This run uses the ASAP7 PDK with modified .lib files. The gates' delay, capacitance and power values were changed, so the results differ from those of the original ASAP7. The other PDK files (.lef, .gds, wire RC) are unchanged.

### config.mk
export PLATFORM = asap7
export DESIGN_NAME = imply_drain
export DESIGN_NICKNAME = d
export VERILOG_FILES = /design/src/rtl/imply_drain.sv
export SDC_FILE = /design/constraint.sdc
export NUM_CORES = 1
export LEC_CHECK = 0
export BC_NLDM_LIB_FILES = /design/modified/asap7sc7p5t_AO_RVT_FF_nldm_211120.lib /design/modified/asap7sc7p5t_INVBUF_RVT_FF_nldm_220122.lib /design/modified/asap7sc7p5t_OA_RVT_FF_nldm_211120.lib /design/modified/asap7sc7p5t_SIMPLE_RVT_FF_nldm_211120.lib /design/modified/asap7sc7p5t_SEQ_RVT_FF_nldm_220123.lib
export BUFFER_PORTS_ARGS = -buffer_cell BUFx2_ASAP7_75t_R
export CORE_AREA = 1 1 21.4 21.6
export CORNER = BC
export CTS_CLUSTER_DIAMETER = 25
export DETAILED_ROUTE_END_ITERATION = 10
export DIE_AREA = 0 0 22.4 22.6
export GPL_TIMING_DRIVEN = 1
export PLACE_DENSITY = 0.78
export RECOVER_POWER = 50
export SETUP_SLACK_MARGIN = 10.0
export SKIP_LAST_GASP = 1
export SYNTH_ARGS = -nofsm -noshare
export SYNTH_HDL_FRONTEND = slang
export SYNTH_SLANG_ARGS = --single-unit
### constraint.sdc
# times in ps, capacitances in fF
create_clock -name clock -period 180 [get_ports clock]
set_input_delay 9 -clock clock [delete_from_list [all_inputs] [get_ports clock]]
set_output_delay 9 -clock clock [all_outputs]
set_load 3 [all_outputs]
### src/rtl/imply_drain.sv
// Imply-stack drain controller: pops implications, checks them against the variable
// assignment table, forwards new ones to trail/BCP and flags contradictions.
module imply_drain #(
    parameter int NUM_VARIABLE = 128,
    parameter int VAR_W        = 9
) (
    input  logic             clock,
    input  logic             reset,
    input  logic             start,
    input  logic             unassign,
    input  logic [VAR_W-1:0] unassign_var,
    output logic             stk_en,
    output logic             stk_rw,
    input  logic             stk_empty,
    input  logic [VAR_W-1:0] stk_var,
    input  logic             stk_val,
    output logic             trail_push,
    output logic [VAR_W-1:0] trail_var,
    output logic             trail_val,
    output logic             bcp_valid,
    output logic [VAR_W-1:0] bcp_var,
    output logic             bcp_val,
    input  logic             bcp_ready,
    output logic             busy,
    output logic             done,
    output logic             conflict,
    output logic [VAR_W-1:0] conflict_var
);

    localparam int IDX_W = (NUM_VARIABLE > 1) ? $clog2(NUM_VARIABLE) : 1;

    typedef enum logic [2:0] {
        S_IDLE,
        S_POP,
        S_LATCH,
        S_CHECK,
        S_BCP,
        S_CONFLICT
    } state_t;

    state_t                  state_q, state_d;
    logic [NUM_VARIABLE-1:0] assigned_q, assigned_d;
    logic [NUM_VARIABLE-1:0] value_q, value_d;
    logic [VAR_W-1:0]        lat_var_q, lat_var_d;
    logic                    lat_val_q, lat_val_d;
    logic [VAR_W-1:0]        out_var_q, out_var_d;
    logic                    out_val_q, out_val_d;
    logic [VAR_W-1:0]        conflict_var_q, conflict_var_d;
    logic                    stk_en_q, stk_en_d;
    logic                    trail_push_q, trail_push_d;
    logic                    bcp_valid_q, bcp_valid_d;
    logic                    busy_q, busy_d;
    logic                    done_q, done_d;
    logic                    conflict_q, conflict_d;

    logic                    go_pop;
    logic                    lat_in_range;
    logic                    uns_in_range;
    logic [IDX_W-1:0]        lat_idx;
    logic [IDX_W-1:0]        uns_idx;

    assign lat_in_range = (lat_var_q < VAR_W'(NUM_VARIABLE));
    assign uns_in_range = (unassign_var < VAR_W'(NUM_VARIABLE));
    assign lat_idx      = lat_var_q[IDX_W-1:0];
    assign uns_idx      = unassign_var[IDX_W-1:0];

    always_comb begin
        state_d        = state_q;
        assigned_d     = assigned_q;
        value_d        = value_q;
        lat_var_d      = lat_var_q;
        lat_val_d      = lat_val_q;
        out_var_d      = out_var_q;
        out_val_d      = out_val_q;
        conflict_var_d = conflict_var_q;
        conflict_d     = conflict_q;
        bcp_valid_d    = bcp_valid_q;
        stk_en_d       = 1'b0;
        trail_push_d   = 1'b0;
        done_d         = 1'b0;
        go_pop         = 1'b0;

        // Unassign is applied first so a same-edge CHECK assignment overrides it.
        if (unassign && uns_in_range) begin
            assigned_d[uns_idx] = 1'b0;
        end

        case (state_q)
            S_IDLE: begin
                if (start) go_pop = 1'b1;
            end
            S_POP: begin
                if (!stk_en_q) begin
                    done_d  = 1'b1;
                    state_d = S_IDLE;
                end else begin
                    state_d = S_LATCH;
                end
            end
            S_LATCH: begin
                lat_var_d = stk_var;
                lat_val_d = stk_val;
                state_d   = S_CHECK;
            end
            S_CHECK: begin
                if (!lat_in_range) begin
                    go_pop = 1'b1;
                end else if (assigned_q[lat_idx]) begin
                    if (value_q[lat_idx] == lat_val_q) begin
                        go_pop = 1'b1;
                    end else begin
                        conflict_d     = 1'b1;
                        conflict_var_d = lat_var_q;
                        state_d        = S_CONFLICT;
                    end
                end else begin
                    assigned_d[lat_idx] = 1'b1;
                    value_d[lat_idx]    = lat_val_q;
                    out_var_d           = lat_var_q;
                    out_val_d           = lat_val_q;
                    trail_push_d        = 1'b1;
                    bcp_valid_d         = 1'b1;
                    state_d             = S_BCP;
                end
            end
            S_BCP: begin
                if (bcp_ready) begin
                    bcp_valid_d = 1'b0;
                    go_pop      = 1'b1;
                end
            end
            S_CONFLICT: begin
                if (start) begin
                    conflict_d = 1'b0;
                    go_pop     = 1'b1;
                end
            end
            default: state_d = S_IDLE;
        endcase

        // stk_en is registered, so emptiness is sampled on the edge entering POP;
        // POP then treats a deasserted stk_en as "stack was empty".
        if (go_pop) begin
            state_d  = S_POP;
            stk_en_d = !stk_empty;
        end

        busy_d = (state_d != S_IDLE) && (state_d != S_CONFLICT);
    end

    always_ff @(posedge clock) begin
        if (reset) begin
            state_q        <= S_IDLE;
            assigned_q     <= '0;
            value_q        <= '0;
            lat_var_q      <= '0;
            lat_val_q      <= 1'b0;
            out_var_q      <= '0;
            out_val_q      <= 1'b0;
            conflict_var_q <= '0;
            stk_en_q       <= 1'b0;
            trail_push_q   <= 1'b0;
            bcp_valid_q    <= 1'b0;
            busy_q         <= 1'b0;
            done_q         <= 1'b0;
            conflict_q     <= 1'b0;
        end else begin
            state_q        <= state_d;
            assigned_q     <= assigned_d;
            value_q        <= value_d;
            lat_var_q      <= lat_var_d;
            lat_val_q      <= lat_val_d;
            out_var_q      <= out_var_d;
            out_val_q      <= out_val_d;
            conflict_var_q <= conflict_var_d;
            stk_en_q       <= stk_en_d;
            trail_push_q   <= trail_push_d;
            bcp_valid_q    <= bcp_valid_d;
            busy_q         <= busy_d;
            done_q         <= done_d;
            conflict_q     <= conflict_d;
        end
    end

    assign stk_en       = stk_en_q;
    assign stk_rw       = 1'b0;
    assign trail_push   = trail_push_q;
    assign trail_var    = out_var_q;
    assign trail_val    = out_val_q;
    assign bcp_valid    = bcp_valid_q;
    assign bcp_var      = out_var_q;
    assign bcp_val      = out_val_q;
    assign busy         = busy_q;
    assign done         = done_q;
    assign conflict     = conflict_q;
    assign conflict_var = conflict_var_q;

endmodule
### asap7_excerpts/config.mk
# From asap7/config.mk (excerpt)
# The design's config.mk overrides what is set with ?=.
export DONT_USE_CELLS          = *x1p*_ASAP7* *xp*_ASAP7*
export DONT_USE_CELLS          += SDF* ICG*
export IO_PLACER_H             ?= M4
export IO_PLACER_V             ?= M5
export PLACE_DENSITY ?= 0.60
export MIN_ROUTING_LAYER       ?= M2
export MIN_CLK_ROUTING_LAYER   ?= M4
export MAX_ROUTING_LAYER       ?= M7
### asap7_excerpts/tech.lef
# From asap7/lef/asap7_tech_1x_201209.lef (excerpt)
LAYER M1
  TYPE ROUTING ;
  DIRECTION VERTICAL ;
  PITCH 0.036 ;
  WIDTH 0.018 ;
END M1
LAYER M2
  TYPE ROUTING ;
  DIRECTION HORIZONTAL ;
  WIDTH 0.018 ;
  PITCH 0.045 0.036 ;
END M2
LAYER M3
  TYPE ROUTING ;
  DIRECTION VERTICAL ;
  PITCH 0.036 ;
  WIDTH 0.018 ;
END M3
LAYER M4
  TYPE ROUTING ;
  DIRECTION HORIZONTAL ;
  PITCH 0.048 ;
  WIDTH 0.024 ;
END M4
LAYER M5
  TYPE ROUTING ;
  DIRECTION VERTICAL ;
  PITCH 0.048 ;
  WIDTH 0.024 ;
END M5
LAYER M6
  TYPE ROUTING ;
  DIRECTION HORIZONTAL ;
  PITCH 0.064 ;
  WIDTH 0.032 ;
END M6
LAYER M7
  TYPE ROUTING ;
  DIRECTION VERTICAL ;
  PITCH 0.064 ;
  WIDTH 0.032 ;
  TYPE ROUTING ;
  DIRECTION VERTICAL ;
END M7
# From asap7/lef/asap7sc7p5t_28_R_1x_220121a.lef (excerpt)
SITE asap7sc7p5t
  CLASS CORE ;
  SIZE 0.054 BY 0.270 ;
END asap7sc7p5t
### asap7_excerpts/setRC.tcl
# From asap7/setRC.tcl (excerpt)
# kohm/um and fF/um, for estimates until the routed wires are extracted.
set_layer_rc -layer M2 -resistance 4.62311E-02 -capacitance 1.84542E-01
set_layer_rc -layer M3 -resistance 3.63251E-02 -capacitance 1.53955E-01
set_layer_rc -layer M4 -resistance 2.03083E-02 -capacitance 1.89434E-01
set_layer_rc -layer M5 -resistance 1.93005E-02 -capacitance 1.71593E-01
set_layer_rc -layer M6 -resistance 1.18619E-02 -capacitance 1.76146E-01
set_layer_rc -layer M7 -resistance 1.25311E-02 -capacitance 1.47030E-01
set_wire_rc -signal -resistance 3.23151E-02 -capacitance 1.73323E-01
set_wire_rc -clock -resistance 5.13971E-02 -capacitance 1.44549E-01
### asap7_excerpts/modified/cells.lib
/* modified .lib: these are not the original PDK's values */
/* An excerpt, not the whole library; the values are the modified ones that the flow read. It holds,
   for a selection of cell families, the type with the most instances after synthesis of run 1. Some
   cells of the worst setup path after layout of run 1 are included. Delay tables are given for some
   arcs of that path, cut to the rows and columns near its slews and loads. Of an arc's conditions,
   only those that set its delay on the path are kept. Further tables are examples, with their first
   few index points only. Units and nominal conditions, the same in each file, are given once. Other
   cells, attributes and tables are omitted. */
/* /design/modified/asap7sc7p5t_AO_RVT_FF_nldm_211120.lib (modified) */
library (asap7sc7p5t_AO_RVT_FF_nldm_211120) {
  delay_model : table_lookup;
  capacitive_load_unit (1,ff);
  leakage_power_unit : "1pW";
  time_unit : "1ps";
  voltage_unit : "1V";
  input_threshold_pct_fall : 50;
  input_threshold_pct_rise : 50;
  nom_voltage : 0.77;
  output_threshold_pct_fall : 50;
  output_threshold_pct_rise : 50;
  slew_lower_threshold_pct_fall : 10;
  slew_lower_threshold_pct_rise : 10;
  slew_upper_threshold_pct_fall : 90;
  slew_upper_threshold_pct_rise : 90;
  lu_table_template (delay_template_7x7_x1) {
    variable_1 : input_net_transition;
    variable_2 : total_output_net_capacitance;
  }
  power_lut_template (power_template_7x7_x1) {
    variable_1 : input_transition_time;
    variable_2 : total_output_net_capacitance;
  }
  cell (AOI21x1_ASAP7_75t_R) {
    area : 0.11664;
    leakage_power () {
      value : 65.442;
    }
    pin (Y) {
      direction : output;
      function : "(!A1 * !B) + (!A2 * !B)";
      max_capacitance : 23.04;
      timing () {
        related_pin : "A2";
        timing_sense : negative_unate;
        timing_type : combinational;
        cell_fall (delay_template_7x7_x1) {
          index_1 ("5, 10");
          index_2 ("0.36, 0.72");
          values ( \
            "3.06669, 3.50508", \
            "3.53244, 4.0189" \
          );
        }
      }
      internal_power () {
        related_pin : "B";
        when : "(!A1 * !A2)";
        rise_power (power_template_7x7_x1) {
          index_1 ("5, 10, 20");
          index_2 ("0.36, 0.72");
          values ( \
            "0.542416, 0.550402", \
            "0.533288, 0.537718", \
            "0.540377, 0.541962" \
          );
        }
      }
    }
    pin (A1) {
      direction : input;
      capacitance : 1.04142;
      rise_capacitance : 1.02756;
      fall_capacitance : 1.04142;
    }
    pin (A2) {
      direction : input;
      capacitance : 0.915407;
      rise_capacitance : 0.914626;
      fall_capacitance : 0.915407;
    }
    pin (B) {
      direction : input;
      capacitance : 1.04296;
      rise_capacitance : 1.04296;
      fall_capacitance : 1.04087;
    }
  }
}
/* /design/modified/asap7sc7p5t_INVBUF_RVT_FF_nldm_220122.lib (modified) */
library (asap7sc7p5t_INVBUF_RVT_FF_nldm_211120) {
  lu_table_template (delay_template_7x7_x1) {
    variable_1 : input_net_transition;
    variable_2 : total_output_net_capacitance;
  }
  cell (BUFx2_ASAP7_75t_R) {
    area : 0.0729;
    leakage_power () {
      value : 67.8433;
    }
    pin (Y) {
      direction : output;
      function : "A";
      max_capacitance : 92.16;
    }
    pin (A) {
      direction : input;
      capacitance : 0.455863;
      rise_capacitance : 0.455863;
      fall_capacitance : 0.455598;
    }
  }
  cell (BUFx6f_ASAP7_75t_R) {
    area : 0.1458;
    pin (Y) {
      direction : output;
      function : "A";
      max_capacitance : 184.32;
      timing () {
        related_pin : "A";
        timing_sense : positive_unate;
        timing_type : combinational;
        cell_fall (delay_template_7x7_x1) {
          index_1 ("5, 10");
          index_2 ("5.76, 11.52, 23.04");
          values ( \
            "7.84287, 9.45988, 12.3284", \
            "8.84062, 10.4695, 13.3323" \
          );
        }
      }
    }
    pin (A) {
      direction : input;
      capacitance : 1.0532;
      rise_capacitance : 1.0532;
      fall_capacitance : 1.0504;
    }
  }
  cell (INVx1_ASAP7_75t_R) {
    area : 0.04374;
    leakage_power () {
      value : 22.8313;
    }
    pin (Y) {
      direction : output;
      function : "!A";
      max_capacitance : 46.08;
    }
    pin (A) {
      direction : input;
      capacitance : 0.567484;
      rise_capacitance : 0.567453;
      fall_capacitance : 0.567484;
    }
  }
  cell (INVx4_ASAP7_75t_R) {
    area : 0.08748;
    pin (Y) {
      direction : output;
      function : "!A";
      max_capacitance : 184.32;
      timing () {
        related_pin : "A";
        timing_sense : negative_unate;
        timing_type : combinational;
        cell_rise (delay_template_7x7_x1) {
          index_1 ("5, 10, 20");
          index_2 ("2.88, 5.76");
          values ( \
            "3.52668, 4.92017", \
            "4.52486, 6.15004", \
            "5.94068, 8.06503" \
          );
        }
      }
    }
    pin (A) {
      direction : input;
      capacitance : 2.15244;
      rise_capacitance : 2.15244;
      fall_capacitance : 2.14938;
    }
  }
}
/* /design/modified/asap7sc7p5t_OA_RVT_FF_nldm_211120.lib (modified) */
library (asap7sc7p5t_OA_RVT_FF_nldm_211120) {
  lu_table_template (delay_template_7x7_x1) {
    variable_1 : input_net_transition;
    variable_2 : total_output_net_capacitance;
  }
  power_lut_template (power_template_7x7_x1) {
    variable_1 : input_transition_time;
    variable_2 : total_output_net_capacitance;
  }
  cell (OA211x2_ASAP7_75t_R) {
    area : 0.11664;
    pin (Y) {
      direction : output;
      function : "(A1 * B * C) + (A2 * B * C)";
      max_capacitance : 92.16;
      timing () {
        related_pin : "B";
        timing_sense : positive_unate;
        timing_type : combinational;
        when : "(A1 * A2 * C)";
        cell_fall (delay_template_7x7_x1) {
          index_1 ("5, 10");
          index_2 ("1.44, 2.88");
          values ( \
            "14.5754, 16.2164", \
            "15.4781, 17.1172" \
          );
        }
      }
    }
    pin (A1) {
      direction : input;
      capacitance : 0.595283;
      rise_capacitance : 0.590303;
      fall_capacitance : 0.595283;
    }
    pin (A2) {
      direction : input;
      capacitance : 0.627461;
      rise_capacitance : 0.627074;
      fall_capacitance : 0.627461;
    }
    pin (B) {
      direction : input;
      capacitance : 0.480719;
      rise_capacitance : 0.480719;
      fall_capacitance : 0.47332;
    }
    pin (C) {
      direction : input;
      capacitance : 0.491987;
      rise_capacitance : 0.491987;
      fall_capacitance : 0.483056;
    }
  }
  cell (OA21x2_ASAP7_75t_R) {
    area : 0.10206;
    leakage_power () {
      value : 68.6679;
    }
    pin (Y) {
      direction : output;
      function : "(A1 * B) + (A2 * B)";
      max_capacitance : 92.16;
      internal_power () {
        related_pin : "B";
        when : "(!A1 * A2)";
        rise_power (power_template_7x7_x1) {
          index_1 ("5, 10, 20");
          index_2 ("1.44, 2.88, 5.76");
          values ( \
            "0.274164, 0.286852, 0.30099", \
            "0.266714, 0.27856, 0.29345", \
            "0.260709, 0.269185, 0.274407" \
          );
        }
      }
    }
    pin (A1) {
      direction : input;
      capacitance : 0.680193;
      rise_capacitance : 0.671132;
      fall_capacitance : 0.680193;
    }
    pin (A2) {
      direction : input;
      capacitance : 0.713339;
      rise_capacitance : 0.713339;
      fall_capacitance : 0.713263;
    }
    pin (B) {
      direction : input;
      capacitance : 0.699953;
      rise_capacitance : 0.699953;
      fall_capacitance : 0.692177;
    }
  }
}
/* /design/modified/asap7sc7p5t_SIMPLE_RVT_FF_nldm_211120.lib (modified) */
library (asap7sc7p5t_SIMPLE_RVT_FF_nldm_250407) {
  lu_table_template (delay_template_7x7) {
    variable_1 : input_net_transition;
    variable_2 : total_output_net_capacitance;
  }
  cell (AND2x2_ASAP7_75t_R) {
    area : 0.08748;
    cell_leakage_power : 66.7143;
    leakage_power () {
      value : 66.7143;
    }
    pin (Y) {
      direction : output;
      function : "(A * B)";
      max_capacitance : 92.16;
    }
    pin (A) {
      direction : input;
      capacitance : 0.616424;
      rise_capacitance : 0.616424;
      fall_capacitance : 0.604117;
    }
    pin (B) {
      direction : input;
      capacitance : 0.628942;
      rise_capacitance : 0.627992;
      fall_capacitance : 0.628942;
    }
  }
  cell (AND4x1_ASAP7_75t_R) {
    area : 0.10206;
    pin (Y) {
      direction : output;
      function : "(A * B * C * D)";
      max_capacitance : 46.08;
      timing () {
        related_pin : "C";
        timing_sense : positive_unate;
        timing_type : combinational;
        cell_rise (delay_template_7x7) {
          index_1 ("5, 10, 20");
          index_2 ("0.72, 1.44, 2.88");
          values ( \
            "12.3122, 13.986, 16.7952", \
            "12.7483, 14.4234, 17.2269", \
            "13.5815, 15.2524, 18.0537" \
          );
        }
      }
    }
    pin (A) {
      direction : input;
      capacitance : 0.716773;
      rise_capacitance : 0.715463;
      fall_capacitance : 0.716773;
    }
    pin (B) {
      direction : input;
      capacitance : 0.669106;
      rise_capacitance : 0.669106;
      fall_capacitance : 0.657614;
    }
    pin (C) {
      direction : input;
      capacitance : 0.667201;
      rise_capacitance : 0.667201;
      fall_capacitance : 0.654689;
    }
    pin (D) {
      direction : input;
      capacitance : 0.686761;
      rise_capacitance : 0.686761;
      fall_capacitance : 0.673454;
    }
  }
  cell (NAND2x1_ASAP7_75t_R) {
    area : 0.08748;
    cell_leakage_power : 32.8603;
    leakage_power () {
      value : 32.8603;
    }
    pin (Y) {
      direction : output;
      function : "(!A) + (!B)";
      max_capacitance : 46.08;
    }
    pin (A) {
      direction : input;
      capacitance : 1.04661;
      rise_capacitance : 1.04661;
      fall_capacitance : 1.01395;
    }
    pin (B) {
      direction : input;
      capacitance : 1.04813;
      rise_capacitance : 1.04657;
      fall_capacitance : 1.04813;
    }
  }
  cell (NAND2x2_ASAP7_75t_R) {
    area : 0.1458;
    pin (Y) {
      direction : output;
      function : "(!A) + (!B)";
      max_capacitance : 92.16;
      timing () {
        related_pin : "B";
        timing_sense : negative_unate;
        timing_type : combinational;
        cell_fall (delay_template_7x7) {
          index_1 ("5, 10, 20");
          index_2 ("1.44, 2.88, 5.76, 11.52");
          values ( \
            "2.64989, 3.43779, 4.9574, 7.95309", \
            "3.23176, 4.17575, 5.72409, 8.72707", \
            "3.90857, 5.15498, 7.13189, 10.2909" \
          );
        }
      }
    }
    pin (A) {
      direction : input;
      capacitance : 2.03612;
      rise_capacitance : 2.03612;
      fall_capacitance : 1.9751;
    }
    pin (B) {
      direction : input;
      capacitance : 2.15511;
      rise_capacitance : 2.15141;
      fall_capacitance : 2.15511;
    }
  }
  cell (NOR2x1_ASAP7_75t_R) {
    area : 0.08748;
    cell_leakage_power : 19.2666;
    leakage_power () {
      value : 19.2666;
    }
    pin (Y) {
      direction : output;
      function : "(!A * !B)";
      max_capacitance : 46.08;
    }
    pin (A) {
      direction : input;
      capacitance : 1.10033;
      rise_capacitance : 1.06328;
      fall_capacitance : 1.10033;
    }
    pin (B) {
      direction : input;
      capacitance : 1.11523;
      rise_capacitance : 1.11523;
      fall_capacitance : 1.11325;
    }
  }
  cell (NOR2x2_ASAP7_75t_R) {
    area : 0.1458;
    pin (Y) {
      direction : output;
      function : "(!A * !B)";
      max_capacitance : 92.16;
      timing () {
        related_pin : "A";
        timing_sense : negative_unate;
        timing_type : combinational;
        cell_rise (delay_template_7x7) {
          index_1 ("5, 10, 20");
          index_2 ("2.88, 5.76, 11.52");
          values ( \
            "5.51748, 7.88943, 12.5814", \
            "6.31688, 8.70326, 13.4101", \
            "7.54116, 10.1896, 14.9408" \
          );
        }
      }
    }
    pin (A) {
      direction : input;
      capacitance : 2.12939;
      rise_capacitance : 2.05917;
      fall_capacitance : 2.12939;
    }
    pin (B) {
      direction : input;
      capacitance : 2.24885;
      rise_capacitance : 2.24885;
      fall_capacitance : 2.24458;
    }
  }
  cell (OR3x1_ASAP7_75t_R) {
    area : 0.08748;
    cell_leakage_power : 35.6753;
    leakage_power () {
      value : 35.6753;
    }
    pin (Y) {
      direction : output;
      function : "(A) + (B) + (C)";
      max_capacitance : 46.08;
    }
    pin (A) {
      direction : input;
      capacitance : 0.529493;
      rise_capacitance : 0.529493;
      fall_capacitance : 0.528498;
    }
    pin (B) {
      direction : input;
      capacitance : 0.496681;
      rise_capacitance : 0.487183;
      fall_capacitance : 0.496681;
    }
    pin (C) {
      direction : input;
      capacitance : 0.523477;
      rise_capacitance : 0.512862;
      fall_capacitance : 0.523477;
    }
  }
  cell (OR4x1_ASAP7_75t_R) {
    area : 0.10206;
    pin (Y) {
      direction : output;
      function : "(A) + (B) + (C) + (D)";
      max_capacitance : 46.08;
      timing () {
        related_pin : "D";
        timing_sense : positive_unate;
        timing_type : combinational;
        cell_fall (delay_template_7x7) {
          index_1 ("5, 10, 20");
          index_2 ("0.72, 1.44, 2.88");
          values ( \
            "14.2673, 15.8789, 18.5148", \
            "14.7125, 16.3229, 18.956", \
            "15.556, 17.1708, 19.8038" \
          );
        }
      }
    }
    pin (A) {
      direction : input;
      capacitance : 0.532113;
      rise_capacitance : 0.532113;
      fall_capacitance : 0.530858;
    }
    pin (B) {
      direction : input;
      capacitance : 0.497052;
      rise_capacitance : 0.487737;
      fall_capacitance : 0.497052;
    }
    pin (C) {
      direction : input;
      capacitance : 0.495991;
      rise_capacitance : 0.485729;
      fall_capacitance : 0.495991;
    }
    pin (D) {
      direction : input;
      capacitance : 0.510659;
      rise_capacitance : 0.499503;
      fall_capacitance : 0.510659;
    }
  }
  cell (TIELOx1_ASAP7_75t_R) {
    area : 0.04374;
    cell_leakage_power : 1.00285;
    leakage_power () {
      value : 1.00285;
    }
    pin (L) {
      direction : output;
      function : "0";
    }
  }
}
/* /design/modified/asap7sc7p5t_SEQ_RVT_FF_nldm_220123.lib (modified) */
library (asap7sc7p5t_SEQ_RVT_FF_nldm_220123) {
  lu_table_template (delay_template_7x7) {
    variable_1 : input_net_transition;
    variable_2 : total_output_net_capacitance;
  }
  power_lut_template (passive_power_template_7x1) {
    variable_1 : input_transition_time;
  }
  cell (DFFHQNx1_ASAP7_75t_R) {
    area : 0.2916;
    leakage_power () {
      value : 117.544;
    }
    pin (QN) {
      direction : output;
      function : "IQN";
      max_capacitance : 46.08;
      timing () {
        related_pin : "CLK";
        timing_sense : non_unate;
        timing_type : rising_edge;
        cell_fall (delay_template_7x7) {
          index_1 ("5, 10");
          index_2 ("0.72, 1.44");
          values ( \
            "16.4327, 18.2524", \
            "17.2105, 19.0317" \
          );
        }
      }
    }
    pin (CLK) {
      direction : input;
      capacitance : 0.50635;
      rise_capacitance : 0.501926;
      fall_capacitance : 0.50635;
      internal_power () {
        when : "(!D * !QN)";
        fall_power (passive_power_template_7x1) {
          index_1 ("5, 10");
          values ( \
            "1.00731, 0.999183" \
          );
        }
      }
    }
    pin (D) {
      direction : input;
      capacitance : 0.602709;
      rise_capacitance : 0.602709;
      fall_capacitance : 0.600678;
    }
    ff (IQN,IQNN) {
      clocked_on : "CLK";
      next_state : "!D";
    }
  }
}
# results with the modified .lib
Yosys cells after proc, flatten, opt, wreduce, memory -nomap -nowiden. Cells that the tools add are included. Widths: inputs -> output; s select.

Latch bits: 0. Bits in read-only memories: 0. Bits in registers: 294. Input bits: 25. Memories kept: 0. Output and inout bits: 36. Memory bits (writable): 0.

Bitwise logic cells: 9. Order comparisons: 6. Multiplexer cells: 36. Equal/unequal tests: 13. Shifts and indexed selects: 0. Multipliers: 0. Add/subtract/negate cells: 0. Reduce and logical (&&, ||, !) cells: 18. Div/mod/pow operators: 0.

Operators with widths (count): $mux 128 (4); $and 128x128->128 (1); $bwmux 128 (1); $not 128->128 (1); $or 128x128->128 (1); $lt 9x8->1 const B (2); $mux 1 (18); $lt 7x8->1 const B (2); $bmux 1 s7 (2); $demux 1 s7 (2); $ge 7x1->1 const B (2); $mux 3 (4); $ne 2x2->1 const B (6); $pmux 3 s4 (1); $reduce_and 4->1 (2); $eq 3x2->1 const B (2); $eq 3x3->1 const B (2); $not 1->1 (6); $reduce_or 2->1 (3); $reduce_or 3->1 (2); $reduce_and 5->1 (1); $logic_and 1x1->1 (4); $pmux 1 s2 (2); $reduce_bool 2->1 (2); 9 further kinds (9).

Depth between registers and ports, before layout. Gate-level depths: netlist of run 1.

Depth in word-level cells: 11. Depth in mapped cells: 16. Mapped depth without buffers: 11.

Least setup slack after synthesis of run 1. OpenSTA, ideal clock, no wires.

Path type: flip-flop to flip-flop. Start point: register lat_var_q[2]. End point: register value_q[19]. Stages on the path, launching flop included: 15. Path slack: 2.8 ps. Library setup time: 7.6 ps. Arrival time: 169.7 ps. Period minus slack after synthesis: 177.2 ps. Data required time: 172.4 ps. Cells stage by stage: DFFHQNx1 > BUFx6f > NOR2x1 > BUFx2 > AO33x2 > OA21x2 > OR4x1 > AO222x2 > OR3x1 > BUFx6f > NOR2x2 > NAND2x2 > BUFx6f > NOR2x1 > OA211x2.

Word-level cells in the longest chain between the ends: 5.

Ends and longest elaborated chain: from (decl) (RTL line 44) `logic [VAR_W-1:0] lat_var_q, lat_var_d;`; from (signal assigned) (RTL line 171) `lat_var_q <= lat_var_d;`; $lt 7x8->1 (not written as such) or $ge 7x1->1 (tied branches) (RTL line 118) `value_d[lat_idx] = lat_val_q;`; $logic_and 1x1->1 (not written as such) (RTL line 118); $mux 1 (not written as such) (RTL line 118); $demux 1 s7 (RTL line 118); $bwmux 128 (RTL line 118); to (signal assigned) (RTL line 170) `value_q <= value_d;`; to (decl) (RTL line 43) `logic [NUM_VARIABLE-1:0] value_q, value_d;`.

Several ways; a longest one is shown, not always the timed one. The select of a mux whose other input is x is not followed. A chain may end at the register's enable or synchronous reset.

Worst setup path in the final report of run 1.
Start point: register lat_var_q[1]. End point: register value_q[64].

Same word-level chain as after synthesis.

Cells and area after synthesis of run 1, for the excerpt's cell types.
Instances and area: DFFHQNx1 (count 294, total area 85.730 µm²); OA21x2 (count 180, total area 18.371 µm²); INVx1 (count 162, total area 7.086 µm²); OA211x2 (count 161, total area 18.779 µm²); BUFx2 (count 152, total area 11.081 µm²); NOR2x1 (count 149, total area 13.035 µm²); NAND2x1 (count 142, total area 12.422 µm²); AOI21x1 (count 138, total area 16.096 µm²); OR3x1 (count 121, total area 10.585 µm²); AND2x2 (count 55, total area 4.811 µm²); OR4x1 (count 25, total area 2.552 µm²); BUFx6f (count 21, total area 3.062 µm²); NAND2x2 (count 16, total area 2.333 µm²); AND4x1 (count 5, total area 0.510 µm²); NOR2x2 (count 4, total area 0.583 µm²); INVx4 (count 1, total area 0.087 µm²); TIELOx1 (count 1, total area 0.044 µm²); other types (22) (count 183, total area 23.561 µm²); all cells (count 1810, total area 230.728 µm²).

Cell delays on the worst setup path of the routed design of run 1. Extracted parasitics: loads include the wires, and delays are computed at the effective capacitance, not at the whole load.

Path type: flip-flop to flip-flop. Launch clock arrival: 41.5 ps.

Arcs: DFFHQNx1 (arc CLK to QN, edge in and out rise to fall, input wire delay 0.0 ps, input transition 7.2 ps, load 1.10 fF, arc delay 17.7 ps, arrival at the output 59.2 ps); BUFx6f (arc A to Y, edge in and out fall to fall, input wire delay 0.1 ps, input transition 7.7 ps, load 12.23 fF, arc delay 9.0 ps, arrival at the output 68.4 ps); INVx4 (arc A to Y, edge in and out fall to rise, input wire delay 2.1 ps, input transition 11.0 ps, load 2.13 fF, arc delay 4.2 ps, arrival at the output 74.6 ps); BUFx3 (arc A to Y, edge in and out rise to rise, input wire delay 0.1 ps, input transition 4.7 ps, load 13.93 fF, arc delay 11.4 ps, arrival at the output 86.1 ps); OR4x1 (arc C to Y, edge in and out rise to rise, input wire delay 5.7 ps, input transition 26.2 ps, load 0.91 fF, arc delay 9.1 ps, arrival at the output 100.9 ps); AND4x1 (arc C to Y, edge in and out rise to rise, input wire delay 0.1 ps, input transition 4.7 ps, load 1.64 fF, arc delay 14.2 ps, arrival at the output 115.3 ps); AOI21x1 (arc A2 to Y, edge in and out rise to fall, input wire delay 0.3 ps, input transition 9.5 ps, load 0.62 fF, arc delay 3.8 ps, arrival at the output 119.4 ps); OR4x1 (arc D to Y, edge in and out fall to fall, input wire delay 0.0 ps, input transition 4.6 ps, load 1.34 fF, arc delay 15.5 ps, arrival at the output 135.0 ps); AO222x2 (arc C1 to Y, edge in and out fall to fall, input wire delay 0.2 ps, input transition 7.4 ps, load 1.57 fF, arc delay 16.8 ps, arrival at the output 151.9 ps); OR3x1 (arc A to Y, edge in and out fall to fall, input wire delay 0.2 ps, input transition 6.8 ps, load 1.87 fF, arc delay 12.4 ps, arrival at the output 164.6 ps); BUFx3 (arc A to Y, edge in and out fall to fall, input wire delay 0.2 ps, input transition 8.2 ps, load 4.64 fF, arc delay 9.5 ps, arrival at the output 174.2 ps); NOR2x2 (arc A to Y, edge in and out fall to rise, input wire delay 0.5 ps, input transition 7.2 ps, load 4.79 fF, arc delay 7.2 ps, arrival at the output 181.9 ps); BUFx6f (arc A to Y, edge in and out rise to rise, input wire delay 0.5 ps, input transition 11.4 ps, load 2.41 fF, arc delay 7.5 ps, arrival at the output 189.9 ps); NAND2x2 (arc B to Y, edge in and out rise to fall, input wire delay 0.3 ps, input transition 3.6 ps, load 3.95 fF, arc delay 3.4 ps, arrival at the output 193.6 ps); BUFx6f (arc A to Y, edge in and out fall to fall, input wire delay 1.0 ps, input transition 7.5 ps, load 7.81 fF, arc delay 8.4 ps, arrival at the output 202.9 ps); OR3x1 (arc C to Y, edge in and out fall to fall, input wire delay 1.3 ps, input transition 7.7 ps, load 0.55 fF, arc delay 11.0 ps, arrival at the output 215.2 ps); OA211x2 (arc B to Y, edge in and out fall to fall, input wire delay 0.0 ps, input transition 4.6 ps, load 0.65 fF, arc delay 13.6 ps, arrival at the output 228.9 ps).

Arrival time: 228.9 ps. Data required time: 216.8 ps. Path slack: -12.2 ps.

# results with the modified .lib
==> results of run 1 <==
[power by group]
part           switching [mW]  internal (mW)
Sequential            0.00503           3.45
Combinational           0.164          0.163
Clock                   0.908           2.81
[per-stage QoR]
step | TNS (ps) | instances | instance area [µm²] | setup WS, ps
global route | -2240 | 2197 | 269 | -13.9
detailed placement | -512 | 2002 | 245 | -7.07
global placement | -352 | 2002 | 245 | -6.68
CTS | -499 | 2159 | 265 | -6.80
finish | -1741 | 2197 | 269 | -12.2
floorplan | 0 | 1810 | 236 | 7.19
[cell type report]
class | count | area [µm²] | share of cell area, %
Multi-Input combinational cell | 1170 | 127 | 47.2
Tap cell | 152 | 4.43 | 1.64
Clock inverter | 1 | 0.0729 | 0.0271
Sequential cell | 294 | 85.7 | 31.8
Inverter | 165 | 7.36 | 2.73
Tie cell | 1 | 0.0437 | 0.0162
Clock buffer | 71 | 10.4 | 3.85
Timing Repair Buffer | 343 | 34.2 | 12.7
[how the worst min path moves through the flow]
stage          cells past startpoint              end
2_1_floorplan                      2           stk_en
3_3_place_gp                       3           stk_en
3_5_place_dp                       3           stk_en
4_1_cts                            5     lat_var_q[3]
5_1_grt                            5     lat_var_q[3]
6_report                           3  assigned_q[117]
[critical path, delay by kind of cell, from the launching register on]
kind / cells / cell delay (ps)
AND/OR/NAND/NOR: 7 / 73
buffers and inverters: 6 / 50
AO/OA/AOI/OAI: 3 / 34
flip-flops: 1 / 18
[timing repair]
| action | CTS | global route |
|---|---|---|
| gates cloned | 4 | 8 |
| resized for setup | 16 | 23 |
| setup buffers | 39 | 30 |
| setup endpoints to repair | 278 | 279 |
| hold endpoints to repair | 14 | 0 |
| pin swaps | 10 | 14 |
| hold buffers | 42 | 0 |
[sequential cells by signal, indices dropped and copies added, names as in the netlist]
| register | count |
|---|---|
| bcp_val | 1 |
| lat_val_q | 1 |
| bcp_valid | 1 |
| trail_push | 1 |
| done | 1 |
| busy | 1 |
| bcp_var | 9 |
| assigned_q | 128 |
| conflict_var | 9 |
| conflict | 1 |
| stk_en | 1 |
| lat_var_q | 9 |
| value_q | 128 |
| state_q | 3 |
[metal layers]
metal / GRT usage, % / up-vias / part of all wire, %
M7: 0 / - / 0
M6: 0 / 0 / 0
M5: 2.14 / 0 / 1.9
M4: 3.65 / 139 / 15
M3: 30.0 / 1490 / 50
M2: 32.3 / 9807 / 33
M1: - / 6673 / -
[cells in the mapped netlist, types with 5 or more instances]
| cell | count |
|---|---|
| BUFx3 | 12 |
| BUFx2 | 152 |
| OAI21x1 | 6 |
| NAND2x1 | 142 |
| AND4x1 | 5 |
| DFFHQNx1 | 294 |
| OA22x2 | 9 |
| AND3x1 | 24 |
| BUFx6f | 21 |
| OA211x2 | 161 |
| OR3x1 | 121 |
| OAI22x1 | 13 |
| NAND2x2 | 16 |
| AND2x2 | 55 |
| AOI21x1 | 138 |
| AO33x2 | 20 |
| OA21x2 | 180 |
| AOI211x1 | 34 |
| OR4x1 | 25 |
| AO221x1 | 6 |
| NOR2x1 | 149 |
| INVx1 | 162 |
| AO21x1 | 30 |
| AO32x1 | 6 |
[cells by family after synthesis]
logic type,after synthesis
AOI/OAI and AO/OA,614
buffers and inverters,355
DFF,294
other,1
and+or+nand+nor,546
==> flow_summary.ini, run 1 <==
[run_status]
outcome = finished, violations left
violations = negative setup slack

[yosys]
yosys_register_bits = 294
synth.distinct_cells = 39
synthArstFlopShare_pct = 0
synth_area_leaders = DFFHQNx1 (37%), OA211x2 (8.1%), OA21x2 (8.0%)
synth_adder_area_share_pct = 0
syn_avg_cell_area_um2 = 0.127
ys_warn_count = 1
synth_ff_type = DFFHQNx1
synth_comb_area_leader = compound AO/OA/AOI/OAI gates
synth_top_area_share_pct = 37.2
yosys.area.top_type = DFFHQNx1
synth-compound-area-share_pct = 31.2
ys_seq_area_share_pct = 37.2
synth_nets = 1835
synth-simple-area-share_pct = 21.4
synth_xor_area_share_pct = 0
synth_area_um2 = 231
syn-instance-count = 1810

[detailed_routing]
route.layer.m2.wl_um = 2000
ant_nets = 0
drtIter0Drc = 523
wl_m4_um = 909
dr_wl_m3_um = 3070
vias = 18100
avgViaCountPerCell = 8.24
drtPass1Iterations = 4
routed_wl_um = 6100
drc_errors = 0
wl_per_cell_um = 2.78

[global_route]
track_usage_pct = 14.1
grt_pass1_wl_um = 8970
grt_max_degree = 45
grt_pass1_vias = 16000
gr-total-overflow = 0

[timing]
setup_viol = 268
rsz0062_at_grt = yes
relSlewSlack_pct = 70.0
clock.fmax_mhz = 5200
timing.hold.ws_ps = 1.56
fin_crit_sh_pct = 107
hold_violations = 0
final_max_slew_viol_count = 0
setup_ws_ps = -12.2
worst_slew_pin_slew_ps = 95.9
layout_min_cycle_time_ps = 192
finalClockSkew_ps = 3.29

[floorplan]
die-area_um2 = 506
start_util_pct = 55.2
rows = 76
die_width_um = 22.4
die_h_um = 22.6
core-area_um2 = 418
io_pins = 61

[worst_hold_path]
holdCritPathClass = input port to flip-flop
worst_hold_startpoint = reset

[placement]
gp_congestion = 0.619
portBuffers = 59
dp_hpwl_um = 4030

[pwr]
leakage_nw = 141
finalPower_mw = 7.51
ir_worst_vdd_mv = 12.8
cellPowerDensity_nw_per_um2 = 27900

[worst_setup_path]
critPathKind = flip-flop to flip-flop
crit_required_ps = 217
slowest_stage = DFFHQNx1
crit_chain = BUFx6f, INVx4, BUFx3, OR4x1, AND4x1, AOI21x1, OR4x1, AO222x2, OR3x1, BUFx3, NOR2x2, BUFx6f, NAND2x2, BUFx6f, OR3x1, OA211x2
critical_path.max_stage_delay_ps = 18
r2r_end = value_q[64]
timing.reg2reg.setup_slack_ps = -12
start_kind = flip-flop
crit_fanout = 17
worstRegToRegCells = 16
r2r-start = lat_var_q[1]
cp-end-kind = flip-flop
crit_arrival_ps = 229
cpMostUsedCell = BUFx6f
critPathLaunch = lat_var_q[1]
critPathCapture = value_q[64]

[clock_network]
clock-sinks = 294
cts_root_buf = BUFx4
numCtsBuffers = 42
ctsHtreeMaxLevel = 2
cts_buffer_depth = 3
insertion_delay_ps = 42
cts_tree = done
clk_pin_slew_ps = 7

[layout]
final_cell_mix = DFFHQNx1 (293), OA21x2 (180), BUFx3 (164), INVx1 (161), OA211x2 (161)
synthToLayoutAreaGrowth_pct = 16.8
layout.nets = 2042
drive_gt1_share_pct = 46.8
layout.cells.most_common = DFFHQNx1
fillers = 1912
n_antenna_cell = 0
fin_util_pct = 64.5

[run]
cap_violations = 0
No activity file was read; power rests on OpenSTA's default activity.
==> run 2, diff against run 1 <==
CAP_MARGIN = 20   (was default)
TNS_END_PERCENT = 10   (was default)
# results with the modified .lib
==> flow_summary.ini, run 2 (synthesis results as in run 1) <==
[run_status]
outcome = finished, violations left
violations = negative setup slack

[timing]
rsz0062_at_grt = yes
relSlewSlack_pct = 60.4
clock.fmax_mhz = 5120
worst_slew_pin_slew_ps = 127
final_max_slew_viol_count = 0
finalClockSkew_ps = 3.63
layout_min_cycle_time_ps = 195
setup_viol = 273
fin_crit_sh_pct = 108
hold_violations = 0
setup_ws_ps = -15.2

[global_route]
track_usage_pct = 14.0
gr-total-overflow = 0
grt_pass1_wl_um = 8960
grt_max_degree = 57
grt_util_m4_pct = 3.77
grt-busiest-layer = M2
grt_pass1_vias = 16000
m3_usage_pct = 29.3
m2_usage_pct = 32.4

[worst_setup_path]
critPathKind = flip-flop to flip-flop
cp-end-kind = flip-flop
start_kind = flip-flop
crit_arrival_ps = 231
crit_fanout = 12
crit_required_ps = 215

[floorplan]
die-area_um2 = 506
start_util_pct = 55.2
die_h_um = 22.6
io_pins = 61
rows = 76
core-area_um2 = 418
die_width_um = 22.4

[run]
cap_violations = 0

[pwr]
leakage_nw = 139
cellPowerDensity_nw_per_um2 = 27700
finalPower_mw = 7.38
ir_worst_vdd_mv = 17.3

[detailed_routing]
drc_errors = 0
ant_nets = 0
vias = 18100
drtIter0Drc = 565
drtPass1Iterations = 4
avgViaCountPerCell = 8.35
routed_wl_um = 6040
wl_per_cell_um = 2.79

[placement]
dp_hpwl_um = 4000
gp_congestion = 0.628
portBuffers = 59
pre_cts_slack_ps = -13.0
place_inst = 1990

[layout]
fillers = 1916
multi_input_area_um2 = 126
final_cell_mix = DFFHQNx1 (293), OA21x2 (180), INVx1 (161), OA211x2 (161), NAND2x1 (145)
layout.nets = 2012
reg_top3 = assigned_q: 128 flops, value_q: 128 flops
drive_gt1_share_pct = 45.6
seqCellArea_um2 = 85.7
synthToLayoutAreaGrowth_pct = 15.5
layout.cells.most_common = DFFHQNx1
fin_cells = 2165
n_antenna_cell = 0

[clock_network]
insertion_delay_ps = 40
clock-sinks = 294
cts_tree = done
clk_pin_slew_ps = 7
numCtsBuffers = 41
cts_buffer_depth = 3
cts_root_buf = BUFx4
ctsHtreeMaxLevel = 2

[worst_hold_path]
holdCritPathClass = input port to flip-flop
[run 2: cell count changes in the layout (fill, tap and decap cells not counted), moves of 3 or more]
cell,change
NOR2x2,-5
NOR2x1,+5
NAND2x1,+3
NAND2x2,-5
BUFx4f,-4
BUFx8,-4
BUFx6f,+10
BUFx3,-32
[run 2: what timing repair did]
action | CTS | global route
pin swaps | 20 | 23
hold buffers | 41 | 0
setup buffers | 39 | 19
endpoints found under the setup margin | 282 | 282
cloned | 4 | 3
endpoints found under the hold margin | 14 | 0
resized for setup | 17 | 15
[run 2: where the power goes]
part           total (mW)  switching (mW)  internal, mW
sequential           3.46         0.00430          3.45
clock                3.61           0.900          2.71
combinational       0.320           0.163         0.156
total                7.38            1.07          6.32
[run 2: cell type report]
| type | instances | area share [%] |
|---|---|---|
| clock buffer | 66 | 3.71 |
| timing repair buffer | 318 | 12.2 |
| multi-input combinational | 1166 | 47.4 |
| clock inverter | 3 | 0.0821 |
| inverter | 165 | 2.76 |
| sequential | 294 | 32.2 |
| tap | 152 | 1.66 |
| tie | 1 | 0.0164 |
[run 2: critical path, stage by stage (launching register included)]
cell,delay [ps]
DFFHQNx2,25
BUFx6f,9
BUFx6f,8
AND2x4,9
OA211x2,14
NOR2x1,6
AOI21x1,5
OR4x1,15
AO222x2,18
OR3x1,13
BUFx6f,9
NOR2x2,10
NAND2x2,8
BUFx4f,9
OR3x1,11
OA211x2,14
[run 2: through the flow]
stage	hold WS [ps]	setup TNS, ps	cell area [µm²]	utilization (%)
floorplan	11.6	0	236	-
global placement	18.2	-2030	244	58.5
detailed placement	18.5	-1989	244	58.5
CTS	0.106	-1262	263	63.0
global route	0.0375	-3080	266	63.8
finish	2.28	-2542	266	63.8
[run 2: worst paths after layout]
path / start / end / slack (ps) / cells past startpoint
worst max-delay path: lat_var_q[0] / value_q[121] / -15 / 15
worst min-delay path: stk_var[5] / lat_var_q[5] / 2 / 5
worst max register to register: lat_var_q[0] / value_q[121] / -15 / 15
worst min register to register: bcp_valid / bcp_valid / 21 / 1
[run 2: routing by layer]
metal / vias up / wire length [µm]
M2: 9820 / 2030
M7: - / 10
M3: 1520 / 2980
M1: 6605 / -
M4: 132 / 879
M5: 2 / 137
M6: 2 / 0
==> run 3, diff against run 2 <==
ABC_AREA = 1   (was default)
CORE_AREA = 1 1 22.4 22.6   (was 1 1 21.4 21.6)
CTS_CLUSTER_DIAMETER = 5   (was 25)
DIE_AREA = 0 0 23.4 23.6   (was 0 0 22.4 22.6)
PLACE_DENSITY = 0.79   (was 0.78)
SKIP_LAST_GASP = default   (was 1)
# results with the modified .lib
==> flow_summary.ini, run 3 <==
[run_status]
outcome = finished, violations left
violations = negative setup slack

[layout]
final_cell_mix = NAND2x1 (548), AOI21x1 (311), DFFHQNx1 (291), INVx1 (223), AO21x1 (134)
drive_gt1_share_pct = 20.6
n_antenna_cell = 0
layout.nets = 2313
reg_top3 = assigned_q: 128 flops, value_q: 128 flops
fin_cells = 2478
postLayoutCellArea_um2 = 295
layout.cells.most_common = NAND2x1
synthToLayoutAreaGrowth_pct = 14.3

[worst_setup_path]
r2r-start = lat_var_q[0]
worstRegToRegCells = 17
cp-end-kind = flip-flop
r2r_end = value_q[121]
critPathLaunch = lat_var_q[0]
crit_fanout = 23
crit_required_ps = 211
critPathKind = flip-flop to flip-flop
timing.reg2reg.setup_slack_ps = -4
start_kind = flip-flop
crit_arrival_ps = 214

[floorplan]
core-area_um2 = 455
die_width_um = 23.4
io_pins = 61
die-area_um2 = 552
die_h_um = 23.6
start_util_pct = 56.7
rows = 79

[worst_hold_path]
holdPathStages = 5
holdCritPathClass = input port to flip-flop
worst_hold_startpoint = stk_var[7]
holdPathEnd = lat_var_q[7]

[global_route]
grt_max_degree = 97
grt_pass1_wl_um = 9470
grt_pass1_vias = 17100
track_usage_pct = 13.6
gr-total-overflow = 0

[detailed_routing]
routed_wl_um = 6370
vias = 19000
avgViaCountPerCell = 7.66
drtPass1Iterations = 4
drc_errors = 0
ant_nets = 0
drtIter0Drc = 392
wl_per_cell_um = 2.57

[yosys]
ys_seq_area_share_pct = 33.2
synth_ff_type = DFFHQNx1
ys_warn_count = 1
syn_avg_cell_area_um2 = 0.121
synth_area_leaders = DFFHQNx1 (33%), NAND2x1 (19%), AOI21x1 (14%)
yosys.area.top_type = DFFHQNx1
synth.distinct_cells = 28
synth_nets = 2161
syn-instance-count = 2136
synthArstFlopShare_pct = 0
synthMostInstantiatedCell = NAND2x1
synth_top_area_share_pct = 33.2
synth_area_um2 = 258
synth_commonest_cells = NAND2x1 (566), AOI21x1 (311), DFFHQNx1 (294)
yosys_register_bits = 294

[run]
cap_violations = 0

[clock_network]
numCtsBuffers = 41
clk_pin_slew_ps = 7
cts_tree = done
cts_root_buf = BUFx8
insertion_delay_ps = 40
cts_buffer_depth = 3
clock-sinks = 294
ctsHtreeMaxLevel = 2

[placement]
placed_cell_area_um2 = 264
portBuffers = 59
gp_congestion = 0.600
place_inst = 2292
dp_hpwl_um = 4070

[pwr]
cellPowerDensity_nw_per_um2 = 33400
ir_worst_vdd_mv = 29.2
leakage_nw = 135

[timing]
fin_crit_sh_pct = 102
relSlewSlack_pct = 30.0
final_max_slew_viol_count = 0
worst_slew_pin_slew_ps = 224
rsz0062_at_grt = yes
clock.fmax_mhz = 5440
setup_viol = 21
setup_ws_ps = -3.96
layout_min_cycle_time_ps = 184
hold_violations = 0
finalClockSkew_ps = 5.10
-- run 3: cell count changes after synthesis, sizes merged, moves of 76 or more --
cell and delta:
NAND2 +412, AOI21 +173, OA211 -158, OA21 -146
NAND3 +132, NOR2 -124, AO21 +104, INV +76
-- run 3: logic make-up after synthesis --
family          synth area share, %
buf+inv                        9.02
simple gates                   35.4
compound gates                 22.3
flops                          33.2
other cells                  0.0170
-- run 3: where the power goes --
group / internal (mW) / switching, mW
Combinational: 0.149 / 0.188
Sequential: 3.46 / 0.00344
Clock: 4.72 / 1.33
-- run 3: cell type report --
type                            count  area (µm²)
Tap cell                          158        4.61
Inverter                          241        11.2
Clock inverter                     22        5.03
Tie cell                            1      0.0437
Sequential cell                   294        85.8
Fill cell                        2070         160
Timing Repair Buffer              257        23.4
Multi-Input combinational cell   1452         150
Clock buffer                       53        14.6
-- run 3: what timing repair did --
item / CTS / global route
setup buffers: 7 / 47
endpoints found under the hold margin: 57 / 1
endpoints found under the setup margin: 131 / 215
hold buffers: 55 / 1
pin swaps: 3 / 7
gates resized for setup: 6 / 52
cloned: 0 / 1
-- run 3: routing by layer --
metal,vias up,track usage (%),routed length (µm)
M1,7150,-,-
M5,2,2.12,128
M3,1386,29.4,3270
M4,112,3.06,837
M2,10300,31.0,2130
M7,-,0,0
M6,2,0,0
-- run 3: worst max path at each step --
stage | to | slack, ps | depth (start not counted)
3_3_place_gp | value_q[56] | 7 | 16
4_1_cts | value_q[73] | 10 | 17
5_1_grt | value_q[121] | 0.3 | 17
2_1_floorplan | value_q[32] | 20 | 18
6_report | value_q[121] | -4 | 17
3_5_place_dp | value_q[29] | 7 | 16
-- run 3: critical path: stages, from the launching register on --
cell and delay (ps):
DFFHQNx2 22, INVx2 7, BUFx6f 9, NAND2x1 9
NAND3x1 4, NAND2x1 6, OAI21x1 5, NAND2x1 6
OAI21x1 4, NAND2x1 8, NOR3x1 10, NAND3x2 11
BUFx12f 10, NOR3x1 6, BUFx6f 10, NAND2x1 8
NAND2x1 4, AOI21x1 4
-- run 3: per-stage QoR --
stage | worst slack, ps | TNS [ps] | power [mW] | utilization [%] | hold WS [ps]
2_1_floorplan | 20.0 | 0 | 3.75 | - | 8.61
3_3_place_gp | 7.24 | 0 | 3.80 | 58.0 | 15.9
3_5_place_dp | 6.55 | 0 | 3.80 | 58.0 | 16.2
4_1_cts | 9.68 | 0 | 9.84 | 63.3 | 0.197
5_1_grt | 0.347 | 0 | 9.94 | 64.8 | 1.27
6_report | -3.96 | -22.6 | 9.85 | 64.8 | 3.81
